File: src/rtl/rca_chunk_seq.sv
// Multi-cycle W=N*M bit adder time-sharing one N-bit ripple adder, LSB chunk first; optional signed overflow via RCA_SEQ_SIGNED_OVF_EN.
// Latency: start accepted at edge k, busy for M cycles, done pulse in cycle k+M+1; minimum issue period M+2.
// Backpressure: none queued; start is only sampled in IDLE and ignored while busy or done.

module rca_nbit_mux #(
    parameter int N = 4
) (
    input  logic [N-1:0] a,
    input  logic [N-1:0] b,
    input  logic         cin,
    output logic [N-1:0] sum,
    output logic         cout
);
    logic c;

    // Carry-select per bit: propagate passes the incoming carry, otherwise a==b decides it.
    always_comb begin
        c   = cin;
        sum = '0;
        for (int i = 0; i < N; i++) begin
            sum[i] = a[i] ^ b[i] ^ c;
            c      = (a[i] ^ b[i]) ? c : a[i];
        end
        cout = c;
    end
endmodule

module rca_chunk_seq #(
    parameter int N = 4,
    parameter int M = 4
) (
    input  logic             clk,
    input  logic             rst,
    input  logic             start,
    input  logic [N*M-1:0]   a,
    input  logic [N*M-1:0]   b,
    input  logic             cin,
    output logic             busy,
    output logic             done,
    output logic [N*M-1:0]   sum,
    output logic             cout
`ifdef RCA_SEQ_SIGNED_OVF_EN
    ,
    output logic             ovf
`endif
);
    localparam int W  = N * M;
    localparam int CW = (M > 1) ? $clog2(M) : 1;

    typedef enum logic [1:0] {IDLE, RUN, DONE} state_t;

    state_t          state;
    state_t          state_nxt;
    logic [W-1:0]    opa;
    logic [W-1:0]    opb;
    logic [W-1:0]    result;
    logic [W-1:0]    result_nxt;
    logic            carry;
    logic [CW-1:0]   cnt;
    logic [N-1:0]    add_sum;
    logic            add_cout;
    logic            accept;
    logic            last;

    rca_nbit_mux #(.N(N)) u_add (
        .a    (opa[N-1:0]),
        .b    (opb[N-1:0]),
        .cin  (carry),
        .sum  (add_sum),
        .cout (add_cout)
    );

    always_ff @(posedge clk or posedge rst) begin
        if (rst) begin
            state <= IDLE;
        end else begin
            state <= state_nxt;
        end
    end

    always_comb begin
        state_nxt = state;
        busy      = 1'b0;
        done      = 1'b0;
        accept    = 1'b0;
        last      = 1'b0;
        case (state)
            IDLE: begin
                if (start) begin
                    accept    = 1'b1;
                    state_nxt = RUN;
                end
            end
            RUN: begin
                busy = 1'b1;
                if (cnt == CW'(M - 1)) begin
                    last      = 1'b1;
                    state_nxt = DONE;
                end
            end
            DONE: begin
                done      = 1'b1;
                state_nxt = IDLE;
            end
            default: state_nxt = IDLE;
        endcase
    end

    // Completed result including the chunk produced this cycle, so the final edge can load sum directly.
    always_comb begin
        result_nxt = result;
        result_nxt[int'(cnt) * N +: N] = add_sum;
    end

`ifdef RCA_SEQ_SIGNED_OVF_EN
    logic sa;
    logic sb;

    always_ff @(posedge clk or posedge rst) begin
        if (rst) begin
            sa  <= 1'b0;
            sb  <= 1'b0;
            ovf <= 1'b0;
        end else if (accept) begin
            sa <= a[W-1];
            sb <= b[W-1];
        end else if (last) begin
            ovf <= (sa == sb) && (result_nxt[W-1] != sa);
        end
    end
`endif

    always_ff @(posedge clk or posedge rst) begin
        if (rst) begin
            opa    <= '0;
            opb    <= '0;
            carry  <= 1'b0;
            cnt    <= '0;
            result <= '0;
            sum    <= '0;
            cout   <= 1'b0;
        end else if (accept) begin
            opa   <= a;
            opb   <= b;
            carry <= cin;
            cnt   <= '0;
        end else if (state == RUN) begin
            result <= result_nxt;
            carry  <= add_cout;
            opa    <= opa >> N;
            opb    <= opb >> N;
            if (last) begin
                sum  <= result_nxt;
                cout <= add_cout;
            end else begin
                cnt <= cnt + CW'(1);
            end
        end
    end
endmodule

File: config.mk
export PLATFORM = asap7
export DESIGN_NAME = rca_chunk_seq
export DESIGN_NICKNAME = d
export VERILOG_FILES = /design/src/rtl/rca_chunk_seq.sv
export SDC_FILE = /design/constraint.sdc
export NUM_CORES = 1
export LEC_CHECK = 0
export BUFFER_PORTS_ARGS = -buffer_cell BUFx2_ASAP7_75t_R
export CORE_MARGIN = 1
export CORE_UTILIZATION = 57
export CORNER = TC
export CTS_CLUSTER_SIZE = 25
export DETAILED_ROUTE_END_ITERATION = 8
export PLACE_DENSITY = 0.83
export SLEW_MARGIN = 20
export SYNTH_ARGS = -nofsm -noshare
export SYNTH_HDL_FRONTEND = slang
export SYNTH_SLANG_ARGS = --single-unit
File: constraint.sdc
# times in ps, capacitances in fF
create_clock -name clk -period 390 [get_ports clk]
set_clock_uncertainty 15 [all_clocks]
set_input_delay 39 -clock clk [delete_from_list [all_inputs] [get_ports clk]]
set_output_delay 39 -clock clk [all_outputs]
set_load 1 [all_outputs]
## Yosys cells after proc, flatten, opt, wreduce, memory -nomap -nowiden

Index checks and enable logic that the tools add are counted.

- Reductions and logical operators: 6
- Shift-type cells: 2
- Equality and inequality tests: 6
- Div/mod/pow operators: 0
- $add $sub $neg: 2
- Bitwise gates (word level): 9
- Multiplexer cells: 23
- Multipliers: 0
- $lt $le $gt $ge: 0

Operator list:

| kind | number |
|---|---|
| 2-to-1 mux 16 bit | 4 |
| negator 4 -> 33 bit | 1 |
| variable shift 4 x 33 -> 16 bit, first input constant | 1 |
| indexed part select 4 x 33 -> 16 bit | 1 |
| bitwise mux 16 bit | 1 |
| 2-to-1 mux 1 bit | 12 |
| 2-to-1 mux 2 bit | 5 |
| bitwise XOR 1 bit | 8 |
| inequality test 2 bit, second input constant | 3 |
| AND reduction 2 bit | 3 |
| equality test 2 bit, second input constant | 2 |
| case mux 2 bit (2 select lines) | 1 |
| AND reduction 3 bit | 1 |
| adder 2 x 1 -> 2 bit, second input constant | 1 |
| equality test 2 x 1 -> 1 bit, second input constant | 1 |
| logical NOT 2 bit | 1 |
| nonzero test 2 bit | 1 |
| inverter 1 bit | 1 |

- RAM bits: 0
- ROM bits: 0
- Bits in registers: 70
- Bits of input ports: 36
- Output and inout bits: 19
- Bits in latches: 0
- Word-level logic and storage cells: 56
- Memories: 0

## Depth between registers and ports, before layout

- Word-level depth: 7
- Depth in mapped cells: 8
- Mapped depth without buffers: 8

## Hierarchy

A second synthesis with hierarchy kept.

- Cell total of the unflattened synthesis: 312
- Area total of the unflattened synthesis: 48.129 µm²

By module, submodules not included:

| module | seq. area each (µm²) | cells each | area an instance (µm²) | times used |
|---|---|---|---|---|
| rca_chunk_seq | 25.019 | 298 | 46.583 | 1 |
| rca_nbit_mux | 0.000 | 14 | 1.545 | 1 |

## Worst setup path before layout

Ideal clock, no wire load.

- Path kind: register to register
- Start: reg opb[0]
- End: reg result[11]
- Cell stages (with the launch flop): 9
- Arrival: 302.5 ps
- Buffers on the path: 0
- Setup slack: 47.6 ps
- Path through: DFFASRHQNx1 > FAx1 > INVx1 > FAx1 > FAx1 > INVx1 > FAx1 > AND5x1 > AOI21x1

- Longest elaborated chain between the ends: 7

RTL lines:

| item | line | text |
|---|---|---|
| from (decl) | 55 | `logic [W-1:0] opb;` |
| from (signal assigned) | 151 | `opb <= opb >> N;` |
| bitwise XOR 1 bit (*) | 21, 22 |  |
| 2-to-1 mux 1 bit (3 in a row) | 22 | `c = (a[i] ^ b[i]) ? c : a[i];` |
| bitwise XOR 1 bit | 21 | `sum[i] = a[i] ^ b[i] ^ c;` |
| indexed part select 4 x 33 -> 16 bit (*) | 112 | `result_nxt[int'(cnt) * N +: N] = add_sum;` |
| bitwise mux 16 bit (*) | 112 |  |
| to (signal assigned) | 148 | `result <= result_nxt;` |
| to (decl) | 56 | `logic [W-1:0] result;` |

Every way passes the cells marked *; elsewhere a longest branch is shown, timed or not.
A chain may end at the register's enable or synchronous reset.

## Worst setup path in the final report

Same ends and word-level chain as after synthesis.

==> flow_metrics.tcl <==
set metrics [dict create \
    gp_congestion 0.533 \
    dp.final_hpwl_um 548 \
    r2r_cells 8 \
    grt_max_degree 67 \
    end_kind "flop" \
    drc 0 \
    synth_top_cell_area_share 0.531 \
    grt_overflow_total 0 \
    cp.arrival_ps 398 \
    power.sequential.fraction 0.430 \
    nNetsFinal 483 \
    dieArea_um2 123 \
    synth_xor_xnor_area_share 0 \
    ys_seq_area_frac 0.531 \
    coreArea_um2 80.4 \
    syn2layout_area_growth_pct 24.0 \
    layout_common_cells "BUFx2 (103), DFFASRHQNx1 (66), TIEHIx1 (66)" \
    layout_commonest_cell "BUFx2" \
    synth_warnings 1 \
    power_w 0.00100 \
    hold-worst-slack_ps 2.33 \
    worst_pin_slew_ps 204 \
    setup_viol 0 \
    syn_avg_cell_area_um2 0.161 \
    ys_top_cells_by_area "DFFASRHQNx1 (53%), AOI221x1 (11%), INVx1 (6.1%)" \
    clkTransAtPathRegs_ps 36 \
    relSlewSlack 0.363 \
    die_y_um 11.1 \
    fp-row-count 33 \
    postSynthCellCount 292 \
    finalHoldViolCount 0 \
    cts_buffers 9 \
    maxCapViolations 0 \
    multi_input_area_um2 16.8 \
    status "finished clean" \
    vdd_drop_max_v 0.00606 \
    hp-start "cin" \
    synthAdderAreaFrac 0.0173 \
    viasPerCell 6.45 \
    postRouteAntennaNets 0 \
    power_density_mw_per_mm2 17200 \
    p_leak_nw 33.2 \
    drive_above_1_share 0.270 \
    grtUsagem2 0.193 \
    p_switching_w 0.000426 \
    fillers 377 \
    io_pins 55 \
    cts_tree "built" \
    use_m3 0.183 \
    crit_required_ps 419 \
    power.share.switching 0.425 \
    critPathLaunch "opb[0]" \
    min_period_ps 370 \
    min_period_over_period 0.948 \
    die_x_um 11.1 \
    synth-compound-area-share 0.207 \
    syn-cell-area_um2 47.1 \
    io_buffers 54 \
    worstHoldPathCells 4 \
    grt_pass1_vias 3188 \
    path_class "flop to flop" \
    p_comb_frac 0.445 \
    crit_fanout 4 \
    h-tree-depth 3 \
    vias 3315 \
    fmax_mhz 2700 \
    pwr-share-clk 0.125 \
    rrSetupSlack_ps 20 \
    holdCritPathClass "input port to flop" \
    finalSetupTns_ps 0 \
    cts.path.max_buffers 2 \
    seqCellArea_um2 25.0 \
    root_buffer "BUFx2" \
    worstReg2RegEnd "result[11]" \
    busiest_layer "M2" \
    drt_iter0_markers 111 \
    grt_util_all_layers 0.0905 \
    reg2reg_from "opb[0]" \
    grt_util_m4 0.0322 \
    ys_ff_latch 66 \
    slew_viol_final 0 \
    internal-power_w 0.000576 \
    cts.sinks 66 \
    synthSimpleGateAreaFrac 0.132 \
    synth_comb_area_leader "compound AO/OA/AOI/OAI gates" \
    post_synth_num_cell_types 25 \
    grt_pass1_wl_um 1450 \
    post-synth-top-area-cell "DFFASRHQNx1" \
    n_antenna_cell 0 \
    drt_wl_total_um 868 \
    cp-start-kind "flop" \
    initial_core_util 0.586 \
    wl_per_cell_um 1.69 \
    first_pass_iters 6 \
    grt_setup_unrepaired "no" \
    clk_latency_ps 64 \
    post_cts_resize_count 0 \
    holdPathEnd "carry" \
]
[sequential cells by signal (all words and copies together) (netlist names)]
| signal | cells |
|---|---|
| sum | 16 |
| cnt | 2 |
| state | 2 |
| cout | 1 |
| opa | 16 |
| carry | 1 |
| result | 12 |
| opb | 16 |
[per-layer routing]
metal | wire length, µm | share of wire
M2 | 286 | 0.33
M3 | 441 | 0.51
M4 | 98 | 0.11
M5 | 42 | 0.048
M6 | 0 | 0
M7 | 0 | 0
[synth_stat cells]
| master | instances |
|---|---|
| INVx1 | 66 |
| AND3x1 | 25 |
| OR3x1 | 1 |
| AO21x1 | 9 |
| BUFx6f | 4 |
| AND5x1 | 12 |
| OA211x2 | 1 |
| AND2x2 | 2 |
| BUFx2 | 9 |
| FAx1 | 4 |
| AOI21x1 | 22 |
| AND2x4 | 1 |
| DFFASRHQNx1 | 66 |
| AOI221x1 | 25 |
| OR4x1 | 4 |
| INVx4 | 1 |
| AO32x1 | 8 |
| INVx3 | 1 |
| BUFx4f | 2 |
| NOR2x1 | 1 |
| BUFx3 | 8 |
| AOI22x1 | 1 |
| OAI21x1 | 1 |
| AND4x1 | 17 |
| TIEHIx1 | 1 |
[power by group through the flow]
| stage | registers, W | clock network, W | logic [W] |
|---|---|---|---|
| global route | 0.000438 | 0.000132 | 0.000471 |
| CTS | 0.000431 | 0.000126 | 0.000445 |
| finish | 0.000431 | 0.000125 | 0.000446 |
| floorplan | 0.000422 | 0 | 0.000405 |
| global placement | 0.000437 | 0 | 0.000433 |
| detailed placement | 0.000439 | 0 | 0.000439 |
[area by class of cell]
cell class              count  area share
clock inverters             5     0.00749
inverters                  68      0.0524
well taps                  66      0.0330
flip-flops and latches     66       0.429
clock buffers              11      0.0177
repair buffers             98       0.123
multi-input cells         134       0.288
tie cells                  66      0.0495
[logic make-up after synthesis]
kind of cell / Yosys count
other: 1
buffers and inverters: 91
adder cells (fa/ha/maj): 4
AO/OA/AOI/OAI: 67
flip-flops: 66
AND/OR/NAND/NOR: 63
[critical path, cell delays in order (launching register included)]
cell and delay [ps]:
DFFASRHQNx1 78, FAx1 31, INVx1 18, FAx1 30, FAx1 26, INVx1 18
FAx1 74, AND5x1 47, AOI21x1 12
[stage by stage]
stage,instances,setup slack [ps],instance area [µm²],utilization
final,514,20.3,58.4,0.727
after global routing,514,4.78,58.4,0.727
after CTS,514,15.8,58.4,0.727
after detailed placement,458,19.8,54.0,0.672
after global placement,458,23.1,54.0,0.672
after floorplan,357,47.6,49.9,-
[how the worst max path moves through the flow]
stage	end	slack [ps]
6_report	result[11]	20
5_1_grt	result[11]	5
4_1_cts	result[11]	16
3_5_place_dp	result[3]	20
3_3_place_gp	result[11]	23
2_1_floorplan	result[11]	48
[repair_timing]
action | in CTS | in global routing
setup buffers | 0 | 0
hold endpoints to repair | 32 | 0
hold buffers | 40 | 0
No activity file was read; power rests on OpenSTA's default activity.
